===== src/rtl/chip8_timers.sv =====
// CHIP-8 delay/sound timer unit: loadable 8-bit DT and ST counting down at TICK_HZ,
// with a square-wave beeper that runs while ST is non-zero.
module chip8_timers #(
    parameter int CLK_HZ  = 50_000_000,
    parameter int TICK_HZ = 60,
    parameter int TONE_HZ = 440
) (
    input  logic       clk,
    input  logic       rst,
    input  logic       en,
    input  logic [7:0] dataIn,
    input  logic       ldDelay,
    input  logic       ldSound,
    output logic [7:0] delayOut,
    output logic       soundOn,
    output logic       toneOut,
    output logic       tick
);

    localparam int DIV  = CLK_HZ / TICK_HZ;
    localparam int HALF = CLK_HZ / (2 * TONE_HZ);
    localparam int PC_W = (DIV > 2) ? $clog2(DIV) : 1;
    localparam int TC_W = (HALF > 2) ? $clog2(HALF) : 1;
    localparam logic [PC_W-1:0] PC_MAX = PC_W'(DIV - 1);
    localparam logic [TC_W-1:0] TC_MAX = TC_W'(HALF - 1);

    if (DIV < 2 || HALF < 2) begin : g_bad_param
        $error("chip8_timers: DIV and HALF must both be >= 2");
    end

    logic [PC_W-1:0] pc_r;
    logic [TC_W-1:0] tc_r;
    logic [7:0]      dt_r;
    logic [7:0]      st_r;
    logic            sound_r;
    logic            tone_r;
    logic            tick_r;

    logic            tick_ev_s;
    logic [PC_W-1:0] pc_nxt_s;
    logic [TC_W-1:0] tc_nxt_s;
    logic [7:0]      dt_nxt_s;
    logic [7:0]      st_nxt_s;
    logic            tone_nxt_s;

    // Next-state logic: prescaler, timers (load > decrement > hold) and tone generator
    always_comb begin
        tick_ev_s  = en && (pc_r == PC_MAX);
        pc_nxt_s   = pc_r;
        dt_nxt_s   = dt_r;
        st_nxt_s   = st_r;
        tc_nxt_s   = tc_r;
        tone_nxt_s = tone_r;

        if (!en) begin
            pc_nxt_s = pc_r;
        end else if (tick_ev_s) begin
            pc_nxt_s = '0;
        end else begin
            pc_nxt_s = pc_r + PC_W'(1);
        end

        if (ldDelay) begin
            dt_nxt_s = dataIn;
        end else if (tick_ev_s && (dt_r != 8'd0)) begin
            dt_nxt_s = dt_r - 8'd1;
        end else begin
            dt_nxt_s = dt_r;
        end

        if (ldSound) begin
            st_nxt_s = dataIn;
        end else if (tick_ev_s && (st_r != 8'd0)) begin
            st_nxt_s = st_r - 8'd1;
        end else begin
            st_nxt_s = st_r;
        end

        // Silencing rephases the tone so the next beep starts with a full low half-period
        if (st_nxt_s == 8'd0) begin
            tc_nxt_s   = '0;
            tone_nxt_s = 1'b0;
        end else if (sound_r && en) begin
            if (tc_r == TC_MAX) begin
                tc_nxt_s   = '0;
                tone_nxt_s = ~tone_r;
            end else begin
                tc_nxt_s   = tc_r + TC_W'(1);
                tone_nxt_s = tone_r;
            end
        end else begin
            tc_nxt_s   = tc_r;
            tone_nxt_s = tone_r;
        end
    end

    // State registers with asynchronous active-low reset
    always_ff @(posedge clk or negedge rst) begin
        if (!rst) begin
            pc_r    <= '0;
            tc_r    <= '0;
            dt_r    <= 8'd0;
            st_r    <= 8'd0;
            sound_r <= 1'b0;
            tone_r  <= 1'b0;
            tick_r  <= 1'b0;
        end else begin
            pc_r    <= pc_nxt_s;
            tc_r    <= tc_nxt_s;
            dt_r    <= dt_nxt_s;
            st_r    <= st_nxt_s;
            sound_r <= (st_nxt_s != 8'd0);
            tone_r  <= tone_nxt_s;
            tick_r  <= tick_ev_s;
        end
    end

    assign delayOut = dt_r;
    assign soundOn  = sound_r;
    assign toneOut  = tone_r;
    assign tick     = tick_r;

endmodule


===== config.mk =====
export PLATFORM = asap7
export DESIGN_NAME = chip8_timers
export DESIGN_NICKNAME = d
export VERILOG_FILES = /design/src/rtl/chip8_timers.sv
export SDC_FILE = /design/constraint.sdc
export NUM_CORES = 1
export LEC_CHECK = 0
export BUFFER_PORTS_ARGS = -buffer_cell BUFx2_ASAP7_75t_R
export CAP_MARGIN = 10
export CORE_UTILIZATION = 40
export CORNER = TC
export CTS_BUF_LIST = BUFx16f_ASAP7_75t_R
export CTS_CLUSTER_DIAMETER = 10
export DETAILED_ROUTE_END_ITERATION = 12
export GPL_TIMING_DRIVEN = 0
export MAX_ROUTING_LAYER = M5
export PLACE_DENSITY = 0.67
export SKIP_CTS_REPAIR_TIMING = 1
export SLEW_MARGIN = 10
export SYNTH_ARGS = -nofsm -noshare
export SYNTH_HDL_FRONTEND = slang
export SYNTH_SLANG_ARGS = --single-unit

===== constraint.sdc =====
# times in ps, capacitances in fF
create_clock -name clk -period 490 [get_ports clk]
set_input_delay 98 -clock clk [delete_from_list [all_inputs] [get_ports clk]]
set_output_delay 98 -clock clk [all_outputs]
set_load 2 [all_outputs]

===== asap7_excerpts/config.mk =====
# From asap7/config.mk (excerpt)
# A value set with ?= is a default, which the design's own settings replace.
export DONT_USE_CELLS          = *x1p*_ASAP7* *xp*_ASAP7*
export DONT_USE_CELLS          += SDF* ICG*
export IO_PLACER_H             ?= M4
export IO_PLACER_V             ?= M5
export MIN_ROUTING_LAYER       ?= M2
export MIN_CLK_ROUTING_LAYER   ?= M4
export MAX_ROUTING_LAYER       ?= M7

===== asap7_excerpts/tech.lef =====
# From asap7/lef/asap7_tech_1x_201209.lef (excerpt)
LAYER M1
  TYPE ROUTING ;
  DIRECTION VERTICAL ;
  PITCH 0.036 ;
  WIDTH 0.018 ;
END M1
LAYER M2
  TYPE ROUTING ;
  DIRECTION HORIZONTAL ;
  WIDTH 0.018 ;
  PITCH 0.045 0.036 ;
END M2
LAYER M3
  TYPE ROUTING ;
  DIRECTION VERTICAL ;
  PITCH 0.036 ;
  WIDTH 0.018 ;
END M3
LAYER M4
  TYPE ROUTING ;
  DIRECTION HORIZONTAL ;
  PITCH 0.048 ;
  WIDTH 0.024 ;
END M4
LAYER M5
  TYPE ROUTING ;
  DIRECTION VERTICAL ;
  PITCH 0.048 ;
  WIDTH 0.024 ;
END M5
LAYER M6
  TYPE ROUTING ;
  DIRECTION HORIZONTAL ;
  PITCH 0.064 ;
  WIDTH 0.032 ;
END M6
LAYER M7
  TYPE ROUTING ;
  DIRECTION VERTICAL ;
  PITCH 0.064 ;
  WIDTH 0.032 ;
  TYPE ROUTING ;
  DIRECTION VERTICAL ;
END M7
# From asap7/lef/asap7sc7p5t_28_R_1x_220121a.lef (excerpt)
SITE asap7sc7p5t
  CLASS CORE ;
  SIZE 0.054 BY 0.270 ;
END asap7sc7p5t

===== asap7_excerpts/setRC.tcl =====
# From asap7/setRC.tcl (excerpt)
# kohm/um and fF/um, for estimates until the routed wires are extracted.
set_layer_rc -layer M2 -resistance 4.62311E-02 -capacitance 1.84542E-01
set_layer_rc -layer M3 -resistance 3.63251E-02 -capacitance 1.53955E-01
set_layer_rc -layer M4 -resistance 2.03083E-02 -capacitance 1.89434E-01
set_layer_rc -layer M5 -resistance 1.93005E-02 -capacitance 1.71593E-01
set_layer_rc -layer M6 -resistance 1.18619E-02 -capacitance 1.76146E-01
set_layer_rc -layer M7 -resistance 1.25311E-02 -capacitance 1.47030E-01
set_wire_rc -signal -resistance 3.23151E-02 -capacitance 1.73323E-01
set_wire_rc -clock -resistance 5.13971E-02 -capacitance 1.44549E-01

===== asap7_excerpts/cells.lib =====
/* Excerpt of the cell library that the flow read, with its values unchanged. It holds, for a
   selection of cell families, the type with the most total area after synthesis of the first run.
   It also covers part of the worst setup path after layout of the first run. Delay tables are given
   for some arcs of that path. Where several tables fit an arc's edges, the slowest sets its delay;
   tables that set no delay on this path are left out. All files have the units and conditions of
   the first. Other cells, attributes and tables are omitted. */
/* asap7/lib/NLDM/asap7sc7p5t_AO_RVT_TT_nldm_211120.lib.gz */
library (asap7sc7p5t_AO_RVT_TT_nldm_211120) {
  delay_model : table_lookup;
  capacitive_load_unit (1,ff);
  leakage_power_unit : "1pW";
  time_unit : "1ps";
  voltage_unit : "1V";
  input_threshold_pct_fall : 50;
  input_threshold_pct_rise : 50;
  nom_temperature : 25;
  nom_voltage : 0.7;
  output_threshold_pct_fall : 50;
  output_threshold_pct_rise : 50;
  slew_lower_threshold_pct_fall : 10;
  slew_lower_threshold_pct_rise : 10;
  slew_upper_threshold_pct_fall : 90;
  slew_upper_threshold_pct_rise : 90;
  operating_conditions (PVT_0P7V_25C) {
    process : 1;
    temperature : 25;
    voltage : 0.7;
  }
  cell (AO21x1_ASAP7_75t_R) {
    area : 0.08748;
    leakage_power () {
      value : 121.333;
    }
    pin (Y) {
      direction : output;
      function : "(A1 * A2) + (B)";
    }
    pin (A1) {
      direction : input;
      capacitance : 0.556025;
      rise_capacitance : 0.556025;
      fall_capacitance : 0.547479;
    }
    pin (A2) {
      direction : input;
      capacitance : 0.57002;
      rise_capacitance : 0.57002;
      fall_capacitance : 0.56961;
    }
    pin (B) {
      direction : input;
      capacitance : 0.570737;
      rise_capacitance : 0.56451;
      fall_capacitance : 0.570737;
    }
  }
}
/* asap7/lib/NLDM/asap7sc7p5t_INVBUF_RVT_TT_nldm_220122.lib.gz */
library (asap7sc7p5t_INVBUF_RVT_TT_nldm_211120) {
  cell (INVx1_ASAP7_75t_R) {
    area : 0.04374;
    leakage_power () {
      value : 51.1588;
    }
    pin (Y) {
      direction : output;
      function : "!A";
    }
    pin (A) {
      direction : input;
      capacitance : 0.619928;
      rise_capacitance : 0.619928;
      fall_capacitance : 0.619647;
    }
  }
}
/* asap7/lib/NLDM/asap7sc7p5t_SEQ_RVT_TT_nldm_220123.lib */
library (asap7sc7p5t_SEQ_RVT_TT_nldm_220123) {
  cell (DFFASRHQNx1_ASAP7_75t_R) {
    area : 0.37908;
    leakage_power () {
      value : 288.555;
    }
    pin (QN) {
      direction : output;
      function : "IQN";
    }
    pin (CLK) {
      direction : input;
      capacitance : 0.462899;
      rise_capacitance : 0.462899;
      fall_capacitance : 0.461096;
    }
    pin (D) {
      direction : input;
      capacitance : 0.561679;
      rise_capacitance : 0.561679;
      fall_capacitance : 0.558755;
    }
    pin (RESETN) {
      direction : input;
      capacitance : 0.73979;
      rise_capacitance : 0.73979;
      fall_capacitance : 0.737324;
    }
    pin (SETN) {
      direction : input;
      capacitance : 1.07945;
      rise_capacitance : 1.07724;
      fall_capacitance : 1.07945;
    }
    ff (IQN,IQNN) {
      clear : "!SETN";
      clocked_on : "CLK";
      next_state : "!D";
      preset : "!RESETN";
    }
  }
}
/* asap7/lib/NLDM/asap7sc7p5t_SIMPLE_RVT_TT_nldm_211120.lib.gz */
library (asap7sc7p5t_SIMPLE_RVT_TT_nldm_211120) {
  lu_table_template (delay_template_7x7_x1) {
    variable_1 : input_net_transition;
    variable_2 : total_output_net_capacitance;
  }
  cell (AND2x2_ASAP7_75t_R) {
    area : 0.08748;
    leakage_power () {
      value : 149.786;
    }
    pin (Y) {
      direction : output;
      function : "(A * B)";
    }
    pin (A) {
      direction : input;
      capacitance : 0.483326;
      rise_capacitance : 0.483326;
      fall_capacitance : 0.470103;
    }
    pin (B) {
      direction : input;
      capacitance : 0.526322;
      rise_capacitance : 0.526025;
      fall_capacitance : 0.526322;
    }
  }
  cell (OR5x1_ASAP7_75t_R) {
    area : 0.11664;
    pin (Y) {
      direction : output;
      function : "(A) + (B) + (C) + (D) + (E)";
      timing () {
        related_pin : "E";
        timing_sense : positive_unate;
        timing_type : combinational;
        cell_fall (delay_template_7x7_x1) {
          index_1 ("5, 10, 20, 40, 80, 160, 320");
          index_2 ("0.72, 1.44, 2.88, 5.76, 11.52, 23.04, 46.08");
          values ( \
            "45.4282, 49.9858, 57.2298, 69.0952, 89.6148, 127.793, 202.651", \
            "46.5301, 51.051, 58.3369, 70.1981, 90.7104, 128.885, 203.747", \
            "48.4148, 52.9409, 60.2208, 72.0801, 92.6114, 130.787, 205.631", \
            "51.6454, 56.1852, 63.4548, 75.3126, 95.836, 134.026, 208.878", \
            "56.4926, 61.1164, 68.4875, 80.4544, 101.062, 139.182, 214.048", \
            "62.7173, 67.5539, 75.1443, 87.3886, 108.389, 146.953, 221.826", \
            "71.0968, 76.2651, 84.3625, 97.1768, 118.579, 157.382, 232.573" \
          );
        }
      }
    }
    pin (A) {
      direction : input;
      capacitance : 0.516661;
      rise_capacitance : 0.516661;
      fall_capacitance : 0.515297;
    }
    pin (B) {
      direction : input;
      capacitance : 0.469667;
      rise_capacitance : 0.458156;
      fall_capacitance : 0.469667;
    }
    pin (C) {
      direction : input;
      capacitance : 0.468006;
      rise_capacitance : 0.456165;
      fall_capacitance : 0.468006;
    }
    pin (D) {
      direction : input;
      capacitance : 0.468636;
      rise_capacitance : 0.457041;
      fall_capacitance : 0.468636;
    }
    pin (E) {
      direction : input;
      capacitance : 0.505944;
      rise_capacitance : 0.493509;
      fall_capacitance : 0.505944;
    }
  }
  cell (XNOR2x2_ASAP7_75t_R) {
    area : 0.16038;
    leakage_power () {
      value : 236.537;
    }
    pin (Y) {
      direction : output;
      function : "(A * B) + (!A * !B)";
      timing () {
        related_pin : "B";
        timing_sense : negative_unate;
        timing_type : combinational;
        when : "!A";
        cell_fall (delay_template_7x7_x1) {
          index_1 ("5, 10, 20, 40, 80, 160, 320");
          index_2 ("1.44, 2.88, 5.76, 11.52, 23.04, 46.08, 92.16");
          values ( \
            "34.1295, 37.7838, 43.7251, 54.0229, 73.1925, 110.789, 185.707", \
            "35.6131, 39.2336, 45.1802, 55.4651, 74.6497, 112.252, 187.178", \
            "38.2382, 41.883, 47.8217, 58.1077, 77.2829, 114.908, 189.825", \
            "42.1618, 45.8018, 51.7357, 62.0223, 81.1895, 118.785, 193.701", \
            "47.7911, 51.4048, 57.3205, 67.564, 86.7248, 124.338, 199.27", \
            "55.7011, 59.3283, 65.2642, 75.5284, 94.6766, 132.29, 207.137", \
            "66.5066, 70.1011, 76.0546, 86.3914, 105.582, 143.169, 218.006" \
          );
        }
      }
    }
    pin (A) {
      direction : input;
      capacitance : 0.972655;
      rise_capacitance : 0.968393;
      fall_capacitance : 0.972655;
    }
    pin (B) {
      direction : input;
      capacitance : 0.940348;
      rise_capacitance : 0.940348;
      fall_capacitance : 0.83577;
    }
  }
}

Word level (Yosys, flattened, before mapping):

Index checks and enable logic that the tools add are counted.

* add/subtract/negate cells: 4
* equality and inequality tests: 2
* multiplexer cells: 11
* bitwise operators: 1
* reduce and logical (&&, ||, !) cells: 12

Operators by type and width (number)
* 2-to-1 mux 16 bit: 3
* 2-to-1 mux 8 bit: 4
* nonzero test 8 bit: 3
* adder 20 x 1 -> 20 bit, second input constant: 1
* equality test 20 bit, second input constant: 1
* 2-to-1 mux 20 bit: 1
* adder 16 x 1 -> 16 bit, second input constant: 1
* equality test 16 bit, second input constant: 1
* subtractor 8 x 1 -> 8 bit, second input constant: 2
* logical NOT 8 bit: 1
* nonzero test 2 bit: 3
* logical AND 1 bit: 4
* 2-to-1 mux 1 bit: 3
* AND reduction 2 bit: 1
* inverter 1 bit: 1

* bits in registers: 55
* input bits: 13
* logic and storage cells: 37

Longest topological paths before layout:

Gate-level depths: netlist of the first run.

* depth after elaboration: 8
* gate-level depth with buffers: 11
* mapped depth without buffers: 8

Worst setup path after synthesis of the first run:

No wires, ideal clock.

* path kind: in2reg
* start: input en
* end: register tc_r[10]
* library setup time: 7.6 ps
* data arrival time: 427.2 ps
* required time: 482.4 ps
* slack: 55.2 ps
* cell stages on the path: 11
* buffers on the path: 3
* path through: BUFx6f > INVx3 > OR5x1 > NOR3x1 > BUFx6f > AND4x1 > XNOR2x2 > AO211x2 > OR4x2 > BUFx12f > AND2x4

* longest elaborated chain between the ends: 6
* elaborated cells between the ends (all ways): 8

RTL lines
* start, declared: line 10 `input logic en,`
* logical AND 1 bit: line 48 `tick_ev_s = en && (pc_r == PC_MAX);`
* logical AND 1 bit: line 73 `end else if (tick_ev_s && (st_r != 8'd0)) begin`
* 2-to-1 mux 8 bit: line 73
* 2-to-1 mux 8 bit: line 71 `if (ldSound) begin`
* logical NOT 8 bit: line 80 `if (st_nxt_s == 8'd0) begin`
* 2-to-1 mux 16 bit / nonzero test 2 bit (equally long branches)
* end signal, assigned: line 109 `tc_r <= tc_nxt_s;`
* end, declared: line 32 `logic [TC_W-1:0] tc_r;`

Parallel ways exist; a longest one is shown, timed or not.
A chain may end at the register's enable or synchronous reset.

Worst setup path in the final report of the first run:

* start: register pc_r[8]
* end: register tc_r[11]

* longest elaborated chain between the ends: 7
* elaborated cells between the ends (all ways): 8

RTL lines
* start, declared: line 31 `logic [PC_W-1:0] pc_r;`
* start signal, assigned: line 108 `pc_r <= pc_nxt_s;`
* equality test 20 bit *: line 48
* logical AND 1 bit *: line 48
* logical AND 1 bit *: line 73
* 2-to-1 mux 8 bit *: line 73
* 2-to-1 mux 8 bit *: line 71
* logical NOT 8 bit *: line 80
* 2-to-1 mux 16 bit / nonzero test 2 bit (equally long branches)

Mark *: on every way between the ends. The rest lies on a longest branch, timed or not.

The excerpt's cells in the synthesized netlist of the first run:

Instances and area
* DFFASRHQNx1: number 55, area of all instances 20.849 µm²
* XNOR2x2: number 21, area of all instances 3.368 µm²
* AO21x1: number 27, area of all instances 2.362 µm²
* AND2x2: number 26, area of all instances 2.274 µm²
* INVx1: number 47, area of all instances 2.056 µm²
* OR5x1: number 3, area of all instances 0.350 µm²
* other types (31): number 159, area of all instances 16.942 µm²
* all cells: number 338, area of all instances 48.201 µm²

Cell delays on the worst setup path of the routed design of the first run:

Loads are pin plus wire capacitance. Wire resistance can move a delay away from a plain table lookup.

* path kind: reg2reg
* clock arrival at the launching flip-flop: 39.9 ps

Arcs
* DFFASRHQNx1: timing arc CLK to QN, transitions rise to fall, input wire delay 0.0 ps, slew at the input 12.4 ps, output load 2.79 fF, cell delay 69.0 ps
* OR3x1: timing arc B to Y, transitions fall to fall, input wire delay 0.3 ps, slew at the input 37.9 ps, output load 1.35 fF, cell delay 38.1 ps
* OR5x1: timing arc E to Y, transitions fall to fall, input wire delay 0.1 ps, slew at the input 16.8 ps, output load 2.39 fF, cell delay 56.9 ps
* NOR3x1: timing arc A to Y, transitions fall to rise, input wire delay 0.4 ps, slew at the input 29.1 ps, output load 3.13 fF, cell delay 25.7 ps
* BUFx6f: timing arc A to Y, transitions rise to rise, input wire delay 0.3 ps, slew at the input 37.7 ps, output load 10.08 fF, cell delay 29.0 ps
* AND4x1: timing arc C to Y, transitions rise to rise, input wire delay 2.1 ps, slew at the input 21.9 ps, output load 0.98 fF, cell delay 33.7 ps
* XNOR2x2: timing arc B to Y, transitions rise to fall, input wire delay 0.1 ps, slew at the input 17.3 ps, output load 1.54 fF, cell delay 37.8 ps
* AO211x2: timing arc A2 to Y, transitions fall to fall, input wire delay 0.1 ps, slew at the input 12.5 ps, output load 1.04 fF, cell delay 24.8 ps
* OR4x2: timing arc C to Y, transitions fall to fall, input wire delay 0.1 ps, slew at the input 9.4 ps, output load 7.86 fF, cell delay 61.7 ps
* BUFx12f: timing arc A to Y, transitions fall to fall, input wire delay 0.9 ps, slew at the input 41.8 ps, output load 9.66 fF, cell delay 29.2 ps
* AND2x4: timing arc A to Y, transitions fall to fall, input wire delay 1.5 ps, slew at the input 13.5 ps, output load 0.72 fF, cell delay 20.0 ps

* data arrival time: 471.8 ps
* required time: 524.7 ps
* slack: 52.9 ps

==> results of run 1 <==
-- cell usage in the layout (no fill, tap or decap), types with 2 or more instances in the layout --
| cell | netlist | routed |
|---|---|---|
| TIEHIx1 | 1 | 55 |
| INVx3 | 1 | 2 |
| BUFx6f | 2 | 2 |
| INVx2 | 1 | 3 |
| AND2x2 | 26 | 26 |
| OR3x1 | 18 | 18 |
| AND4x1 | 10 | 10 |
| OAI21x1 | 6 | 6 |
| AOI21x1 | 2 | 2 |
| DFFASRHQNx1 | 55 | 55 |
| OA21x2 | 11 | 11 |
| AO21x1 | 27 | 27 |
| OA211x2 | 2 | 2 |
| NOR3x1 | 2 | 2 |
| INVx1 | 47 | 47 |
| AND5x1 | 3 | 3 |
| AO31x2 | 4 | 4 |
| NOR2x1 | 17 | 17 |
| BUFx2 | 8 | 28 |
| OR2x2 | 5 | 5 |
| OR5x1 | 3 | 3 |
| NAND2x1 | 9 | 9 |
| XNOR2x2 | 21 | 21 |
| OR4x1 | 16 | 16 |
| AND2x4 | 5 | 5 |
| XOR2x2 | 3 | 3 |
| AOI211x1 | 3 | 3 |
| AND3x1 | 21 | 21 |
| BUFx16f | 0 | 5 |
-- power by group through the flow --
| stage | sequential (mW) | combinational (mW) | clock [mW] |
|---|---|---|---|
| 2_1_floorplan | 0.170 | 0.0908 | 0 |
| 5_1_grt | 0.174 | 0.109 | 0.127 |
| 4_1_cts | 0.172 | 0.104 | 0.123 |
| 3_5_place_dp | 0.174 | 0.103 | 0 |
| 3_3_place_gp | 0.174 | 0.103 | 0 |
| 6_report | 0.172 | 0.104 | 0.122 |
-- area by class of cell --
cell class / instances / area [sq um] / area share
Multi-Input combinational cell: 221 / 23.90 / 0.4256
Sequential cell: 55 / 20.85 / 0.3713
Tie cell: 55 / 2.406 / 0.04285
Tap cell: 80 / 2.333 / 0.04155
Inverter: 49 / 2.187 / 0.03895
Clock buffer: 5 / 1.604 / 0.02856
Timing Repair Buffer: 20 / 1.458 / 0.02597
Buffer: 12 / 1.225 / 0.02181
Clock inverter: 3 / 0.1895 / 0.003376
-- worst max path at each step --
| stage | startpoint | cells past startpoint | slack (ps) | end |
|---|---|---|---|---|
| after global placement | en | 11 | 27 | tc_r[10] |
| after floorplan | en | 11 | 55 | tc_r[10] |
| after global routing | pc_r[4] | 10 | 43 | tc_r[11] |
| after CTS | pc_r[8] | 10 | 53 | tc_r[13] |
| final | pc_r[8] | 10 | 53 | tc_r[11] |
| after detailed placement | en | 11 | 26 | tc_r[11] |
-- synth_stat cells, types with 2 or more instances --
library cell	number	area share
BUFx6f	2	0.0060
AND2x2	26	0.047
AO21x1	27	0.049
NOR3x1	2	0.0067
AO31x2	4	0.019
NAND2x1	9	0.016
INVx1	47	0.043
AND3x1	21	0.038
AND5x1	3	0.0073
AND2x4	5	0.015
OR5x1	3	0.0073
OR2x2	5	0.0091
AOI21x1	2	0.0048
OAI21x1	6	0.015
AOI211x1	3	0.011
OR3x1	18	0.033
XNOR2x2	21	0.070
DFFASRHQNx1	55	0.43
OR4x1	16	0.034
BUFx2	8	0.012
NOR2x1	17	0.031
OA211x2	2	0.0048
XOR2x2	3	0.010
AND4x1	10	0.021
OA21x2	11	0.023
-- metal layers --
| layer | vias up | GRT usage |
|---|---|---|
| M1 | 1247 | - |
| M2 | 1766 | 0.1396 |
| M3 | 117 | 0.1232 |
| M4 | 6 | 0.01340 |
| M5 | 0 | 0.008651 |
| M6 | 0 | - |
| M7 | - | - |
-- worst reg2reg max path, delay by kind of cell (launching register included) --
family	cells	stage delay (ps)
and+or+nand+nor	6	241
DFF	1	69
buffers and inverters	2	59
xor gates and xnor gates	1	38
AOI/OAI and AO/OA	1	25
-- through the flow --
stage / total power, mW / instance area [sq um] / setup slack, ps
2_1_floorplan: 0.2610 / 50.56 / 55.16
3_3_place_gp: 0.2763 / 54.35 / 27.02
3_5_place_dp: 0.2774 / 54.35 / 25.71
4_1_cts: 0.3995 / 56.15 / 53.43
5_1_grt: 0.4109 / 56.15 / 43.28
6_report: 0.3981 / 56.15 / 52.93
-- kinds of logic after synthesis --
family          after synthesis  share of synthesized area
simple gates                137                     0.2713
compound gates               60                     0.1446
flops                        55                     0.4325
buf+inv                      61                    0.07078
other cells                   1                  0.0009074
xor+xnor                     24                    0.07985
-- sequential cells by signal, indices dropped and copies added (netlist names) --
register	flops
delayOut	8
pc_r	20
soundOn	1
st_r	8
tc_r	16
tick	1
toneOut	1
==> impl_results.md, run 1 <==
- Status: finished clean
- Final WL: 792 microns
- Post-synthesis cell area: a little under 50 sq um
- Post-layout util: 0.4766
- Final TNS setup: 0 ps
- Final Hold Vio Count: 0
- Maximum vdd ir drop: about 0.0025 V
- CTS Buffer Depth: 2
- Clk sinks: 55
- Crit path DAT: between 400 and 500 ps
- Vias in the first global route: 2,952
- Synth unique cells: 37
- Post-synthesis sequential area ratio: 0.4325
- Combinational share of power: 0.260
- Worst EP required: about 520 ps
- Top Layer Used: M5
- Tmin final: about 440 ps
- Buf/Inv on CP: 2
- Reg2Reg Setup Slack: 53 ps
- Placer Congestion: 0.5508
- Slew Limit Fails: 0
- Site row count: 40
- Clock network fraction of total power: 0.307
- CP max-delay cell: DFFASRHQNx1
- Via Count: 3,136
- Critical Path Max Stage Delay: 69 ps
- CTS tree: built
- Depth of the CTS H-tree: 2
- Layout area overhead: 16.49%
- Number of fill cells: 564
- Full die area: roughly 170 sq um
- Reg2reg path depth: 10
- Initial Utilization: 0.4092
- Fmax: 2.288 GHz
- Synth Flop Type: DFFASRHQNx1
- Routed wl M3: roughly 400 microns
- Root Driver: BUFx16f
- Synth Register Bits: 55
- Post-Syn Instances: ~340
- Final setup vio count: 0
- DRC violations left: 0
- Avg Vias per Cell: ~6.3
- Warnings, synthesis: 1
- Skew-Pair Late Insertion Delay: roughly 42 ps
- Largest net degree at the start of global routing: 56
- Core Region: about 120 sq um
- Async set-reset flop share out of synthesis: 1.000
- PwrDens: 7091 nW/um^2
- Leak: 39.35 nW
- Mapped Avg Cell Area: roughly 0.14 sq um
- Crit share post-route: 0.8920
- TritonCTS buffer count: 5
- HP Start: pc_r[14]
- CP Max Fanout: 10
- IO buf count: 20
- Die Width: approximately 13 microns
- CP Launch Type: flip-flop
- Hold_ws: between 60 and 70 ps
- NetSw: around 120 uW
- Tightest Pin Transition: 244.4 ps
- Drt pass-1 iters: 2
- DR iter-0 viols: 74
- Gr ovfl total: 0
- Cells after DPL: between 400 and 500
- CP Cell Sequence: OR3x1 -> OR5x1 -> NOR3x1 -> BUFx6f -> AND4x1 -> XNOR2x2 -> AO211x2 -> OR4x2 -> BUFx12f -> AND2x4
- Worst hold path type: reg -> reg
- Final ANT Viol Nets: 0
- Crit. End Element: flip-flop
- First-pass GRT wire length: ~1300 microns
- Antenna cells: 0
- Share of layout cells above drive strength 1: 0.2929
- Nets: roughly 430
- Sw Share: 0.3104
- Worst R2R End: tc_r[11]
- Top delay family on crit path: simple AND/OR/NAND/NOR gates
- Fin cells: 500
- Unrepaired setup endpoints after global routing: false
- Power Internal: about 270 uW
- Clk slew on worst S/H paths: 14 ps
- Worst Hold Depth: 1
- Max_cap viols: 0
- Critical path class: reg -> reg
- GR Util All Layers: 0.07647
- Ports: 24
- Dpl hpwl: around 580 microns
- Max-slew headroom: 0.2363
- R2R Path Start: pc_r[8]
- Average wire per cell in the routed design: 1.584 microns
- Hold EP: pc_r[14]
- Wire length on M4: between 50 and 60 microns
- Vert. Die Dim: between 10 and 15 microns
- Final Skew: ~3.6 ps
- M2 Wirelength: about 340 microns
- Sequential share of power: 0.433
Note: power is estimated with default switching activity, not from simulation.
==> run 2: changes to the inputs <==
--- a/config.mk
+++ b/config.mk
@@ -7,10 +7,12 @@
 export LEC_CHECK = 0
 export BUFFER_PORTS_ARGS = -buffer_cell BUFx2_ASAP7_75t_R
 export CAP_MARGIN = 10
+export CORE_ASPECT_RATIO = 0.7
 export CORE_UTILIZATION = 40
 export CORNER = TC
 export CTS_BUF_LIST = BUFx16f_ASAP7_75t_R
 export CTS_CLUSTER_DIAMETER = 10
+export CTS_CLUSTER_SIZE = 14
 export DETAILED_ROUTE_END_ITERATION = 12
 export GPL_TIMING_DRIVEN = 0
 export MAX_ROUTING_LAYER = M5
==> run 2 against run 1 <==
Compared with the run above: non-clock buffer count stayed put; utilization is 0.26 points higher; die area is 0.42% higher; first-iteration DRC count is 1.4% lower; maximum frequency is 2.1% lower; global-route usage is 0.62 points higher; clock skew is 0.38 ps lower; setup slack worse by 9.4 ps; via count is 3.9% higher; largest power group unchanged; final area is 0.62% lower; critical endpoint is now tc_r[10].
==> impl_results.md, run 2 (synthesis gave the netlist of run 1 again) <==
- Initial Utilization: 0.4140
- CTS tree: built
- Max_cap viols: 0
- Maximum vdd ir drop: between 0.002 and 0.003 V
- Crit share post-route: 0.9112
- Max FFs per register: 20
- Crit path DAT: 483 ps
- Nets: around 430
- CP max-delay cell: DFFASRHQNx1
- Tightest Pin Transition: roughly 250 ps
- R2R Path Start: pc_r[8]
- Placer Congestion: roughly 0.6
- Vias in the first global route: ~3,000
- Crit. End Element: flip-flop
- Reg2Reg Setup Slack: ~44 ps
- CTS Buffer Depth: 2
- Ports: 24
- Status: finished clean
- IO buf count: 20
- Drt pass-1 iters: 3
- PwrDens: approximately 7200 nW/um^2
- Full die area: between 150 and 200 sq um
- DR iter-0 viols: between 70 and 80
- Slew Limit Fails: 0
- Gr ovfl total: 0
- Largest Register: pc_r
- CP Max Fanout: 10
- Worst R2R End: tc_r[10]
- Clk slew on worst S/H paths: 13 ps
- Antenna cells: 0
- Avg Vias per Cell: around 6.7
- Reg2reg path depth: 10
- Post-placement cell area: between 50 and 60 sq um
- Number of fill cells: between 500 and 600
- Worst setup endpoint: tc_r[10]
- Leak: just under 40 nW
- Critical Path Max Stage Delay: roughly 70 ps
- Dpl hpwl: around 630 microns
- Critical path class: reg -> reg
- Via Count: 3,258
- Clk sinks: 55
- Final ANT Viol Nets: 0
- Max-slew headroom: 0.2208
- Fmax: roughly 2.2 GHz
- Final Hold Vio Count: 0
- DRC violations left: 0
- Commonest non-fill, non-tap cells in the layout: 55 x DFFASRHQNx1, 55 x TIEHIx1, 48 x INVx1, 28 x BUFx2, 27 x AO21x1
- First-pass GRT wire length: 1396 microns
- Final Skew: 3.183 ps
- Skew-Pair Late Insertion Delay: ~42 ps
- Die Width: about 15 microns
- Layout area overhead: 15.76%
- Fin area: between 50 and 60 sq um
- GR Util All Layers: 0.08268
- Average wire per cell in the routed design: approximately 1.8 microns
- Vert. Die Dim: between 10 and 15 microns
- Biggest regs: pc_r: 20 flops, tc_r: 16 flops
- Site row count: 33
- Depth of the CTS H-tree: 2
- Final WL: roughly 860 microns
- Final TNS setup: 0 ps
- Largest net degree at the start of global routing: 56
- CP Cell Sequence: OR3x1 -> OR5x1 -> NOR3x1 -> BUFx6f -> AND4x1 -> XNOR2x2 -> AO211x2 -> OR4x2 -> BUFx12f -> AND2x4
- Tmin final: about 450 ps
- Final setup vio count: 0
- Root Driver: BUFx16f
- TritonCTS buffer count: 5
- Share of layout cells above drive strength 1: 0.2905
- Unrepaired setup endpoints after global routing: false
- Core Region: about 120 sq um
- Worst hold path type: reg -> reg
- Worst setup path startpoint: pc_r[8]
- Worst EP required: approximately 530 ps
- CP Launch Type: flip-flop
-- run 2: worst min-delay path by stage --
| stage | end | depth (start not counted) | startpoint | slack [ps] |
|---|---|---|---|---|
| after floorplan | pc_r[14] | 1 | pc_r[14] | 61 |
| after global placement | pc_r[14] | 1 | pc_r[14] | 64 |
| after detailed placement | pc_r[14] | 1 | pc_r[14] | 63 |
| after CTS | pc_r[14] | 1 | pc_r[14] | 63 |
| after global routing | pc_r[14] | 1 | pc_r[14] | 66 |
| final | pc_r[14] | 1 | pc_r[14] | 63 |
-- run 2: cell type report --
| cell class | instances | area [sq um] | share of cell area |
|---|---|---|---|
| Clock inverter | 3 | 0.2479 | 0.004442 |
| Timing Repair Buffer | 20 | 1.458 | 0.02613 |
| Clock buffer | 5 | 1.604 | 0.02874 |
| Multi-Input combinational cell | 221 | 23.90 | 0.4283 |
| Tap cell | 66 | 1.925 | 0.03449 |
| Buffer | 12 | 1.225 | 0.02195 |
| Inverter | 49 | 2.187 | 0.03920 |
| Sequential cell | 55 | 20.85 | 0.3737 |
| Tie cell | 55 | 2.406 | 0.04311 |
-- run 2: where the power goes --
| part | internal [mW] | switching [mW] | total (mW) |
|---|---|---|---|
| Sequential | 0.144 | 0.0285 | 0.173 |
| Clock | 0.0736 | 0.0522 | 0.126 |
| Combinational | 0.0576 | 0.0466 | 0.104 |
| Total | 0.276 | 0.127 | 0.403 |
-- run 2: per-layer routing --
metal	track usage	share of wire	wire length (microns)
M6	-	0	0
M7	-	0	0
M2	0.1614	0.44	376
M4	0.01683	0.079	68
M5	0.01676	0.032	27
M3	0.1161	0.45	385
-- run 2: per-stage QoR --
stage	hold slack, ps	setup slack [ps]	utilization	std cells	power [mW]
floorplan	60.96	55.16	-	392	0.2610
global placement	63.90	24.29	0.4633	478	0.2765
detailed placement	63.39	25.38	0.4633	478	0.2788
CTS	63.47	48.44	0.4792	486	0.4044
global route	65.59	37.80	0.4792	486	0.4159
finish	63.44	43.51	0.4792	486	0.4029
-- run 2: critical path: cells and delay by family (launching register included) --
family                    cells  cell delay, ps
AOI/OAI and AO/OA             1              24
xor gates and xnor gates      1              39
buffers and inverters         2              59
DFF                           1              70
and+or+nand+nor               6             242
==> run 3: changes to the inputs <==
--- a/config.mk
+++ b/config.mk
@@ -16,7 +16,7 @@
 export DETAILED_ROUTE_END_ITERATION = 12
 export GPL_TIMING_DRIVEN = 0
 export MAX_ROUTING_LAYER = M5
-export PLACE_DENSITY = 0.67
+export PLACE_DENSITY = 0.7
 export SKIP_CTS_REPAIR_TIMING = 1
 export SLEW_MARGIN = 10
 export SYNTH_ARGS = -nofsm -noshare
==> run 3 against run 2 <==
Compared with the run above: register-to-register slack gained 7 ps; clock power about the same; maximum frequency grew 1.6%; sequential cell count did not move; count of clock-buffer cells in the layout did not move; first-iteration DRC count increased by 12%; combinational power barely moved; wire length up 0.23%.
==> impl_results.md, run 3 (synthesis gave the netlist of run 1 again) <==
- Final Hold Vio Count: 0
- Crit path DAT: ~480 ps
- Wire length on M4: approximately 73 microns
- M2 Wirelength: ~360 microns
- Initial Utilization: 0.4140
- First-pass GRT wire length: around 1400 microns
- Vias in the first global route: between 3,000 and 4,000
- Fin cells: between 400 and 500
- Average wire per cell in the routed design: about 1.8 microns
- Commonest non-fill, non-tap cells in the layout: 55 x DFFASRHQNx1, 55 x TIEHIx1, 47 x INVx1, 28 x BUFx2, 27 x AO21x1
- Tightest Pin Transition: approximately 250 ps
- R2R Path Start: pc_r[8]
- Worst EP required: 526 ps
- Unrepaired setup endpoints after global routing: false
- Ports: 24
- Status: finished clean
- DR iter-0 viols: approximately 80
- Final ANT Viol Nets: 0
- Largest net degree at the start of global routing: 56
- Depth of the CTS H-tree: 2
- Biggest regs: pc_r: 20 flops, tc_r: 16 flops
- Placer Congestion: around 0.6
- Worst R2R End: tc_r[13]
- Critical path class: reg -> reg
- Final WL: around 860 microns
- Max-slew headroom: 0.2134
- Vert. Die Dim: 11.18 microns
- Final TNS setup: 0 ps
- CP Launch Type: flip-flop
- M4 Use GR: 0.01729
- Dpl ws: 27.05 ps
- Final setup vio count: 0
- Worst hold path type: reg -> reg
- CP Cell Sequence: OR3x1 -> OR5x1 -> NOR3x1 -> BUFx6f -> AND4x1 -> XNOR2x2 -> AO211x2 -> OR4x2 -> BUFx12f -> AND2x4
- DRC violations left: 0
- Core Region: 116.4 sq um
- PwrDens: 7230 nW/um^2
- Leak: 39.49 nW
- TritonCTS buffer count: 5
- CTS tree: built
- Busiest layer in global routing: M2
- Layout area overhead: 16.24%
- Worst setup endpoint: tc_r[13]
- Final Skew: approximately 3.7 ps
- Dpl hpwl: about 620 microns
- Skew-Pair Late Insertion Delay: 43 ps
- Slew Limit Fails: 0
- Worst setup margin: 50.36 ps
- Max FFs per register: 20
- Avg Vias per Cell: 6.656
- GR Util All Layers: 0.08427
- Via Count: around 3,200
- Antenna cells: 0
- Root Driver: BUFx16f
- M2 Use GR: 0.1628
- Worst setup path startpoint: pc_r[8]
- Nets: approximately 430
- Number of fill cells: 591
- Clk slew on worst S/H paths: about 14 ps
- Site row count: 33
- CTS Buffer Depth: 2
- Fmax: about 2.3 GHz
- CP max-delay cell: DFFASRHQNx1
- IO buf count: 20
- Maximum vdd ir drop: around 0.0023 V
- Crit. End Element: flip-flop
- Cells after DPL: around 480
- M3 usage: 0.1194
- Reg2Reg Setup Slack: about 50 ps
- Total power: ~410 uW
- Largest Register: pc_r
- Tmin final: 439.6 ps
- Share of layout cells above drive strength 1: 0.2929
- Critical Path Max Stage Delay: around 69 ps
- Clk sinks: 55
- Routed wl M3: 396 microns
- FF/Latch Area: ~21 sq um
- CP Max Fanout: 10
- Reg2reg path depth: 10
- Gr ovfl total: 0
- Multi-input logic area: ~24 sq um
- Max_cap viols: 0
- Die Width: 15.12 microns
- Crit share post-route: 0.8972
- Full die area: 169.1 sq um
- Drt pass-1 iters: 4
==> run 3: cell count changes in the layout (fill, tap and decap cells not counted) <==
cell | before | now
INVx4 | 1 | 0
INVx1 | 48 | 47
INVx6 | 1 | 0
INVx5 | 0 | 1
CKINVDCx5p33 | 0 | 1
INVx2 | 1 | 2
==> run 3: worst max-delay path, delay by kind of cell (launching register included) <==
family	cells	cell delay, ps
AO/OA/AOI/OAI	1	24
AND/OR/NAND/NOR	6	237
buffers and inverters	2	58
flip-flops	1	69
XOR/XNOR	1	39
==> run 3: worst min path at each step <==
stage          cells past startpoint  startpoint  endpoint  slack (ps)
2_1_floorplan                      1    pc_r[14]  pc_r[14]          61
3_3_place_gp                       1    pc_r[14]  pc_r[14]          63
3_5_place_dp                       1    pc_r[14]  pc_r[14]          65
4_1_cts                            1    pc_r[14]  pc_r[14]          65
5_1_grt                            1    pc_r[14]  pc_r[14]          66
6_report                           1    pc_r[14]  pc_r[14]          64
==> run 3: per-layer routing <==
| layer | part of all wire | up-vias |
|---|---|---|
| M7 | 0 | - |
| M6 | 0 | 0 |
| M5 | 0.034 | 0 |
| M4 | 0.085 | 32 |
| M3 | 0.46 | 158 |
| M2 | 0.42 | 1798 |
| M1 | - | 1247 |
==> run 3: stage by stage <==
step | hold WS [ps] | cell area (sq um) | utilization
finish | 64.42 | 56.03 | 0.4812
global placement | 63.06 | 53.95 | 0.4633
detailed placement | 64.53 | 53.95 | 0.4633
CTS | 64.56 | 56.03 | 0.4812
floorplan | 60.96 | 50.56 | -
global route | 66.08 | 56.03 | 0.4812
==> run 3: layout make-up <==
cell class,instances,share of cell area
clock buffer,5,0.02862
timing repair buffer,20,0.02602
multi-input combinational,221,0.4265
tap,66,0.03435
inverter,49,0.03903
clock inverter,3,0.008587
sequential,55,0.3721
buffer,12,0.02186
tie,55,0.04294
==> run 3: power by group <==
group          internal [mW]  leakage [nW]  total (mW)  switching, mW
Clock                 0.0740          2.88       0.128         0.0538
Sequential             0.144          9.49       0.172         0.0281
Combinational         0.0576          27.1       0.105         0.0472
Total                  0.276          39.5       0.405          0.129
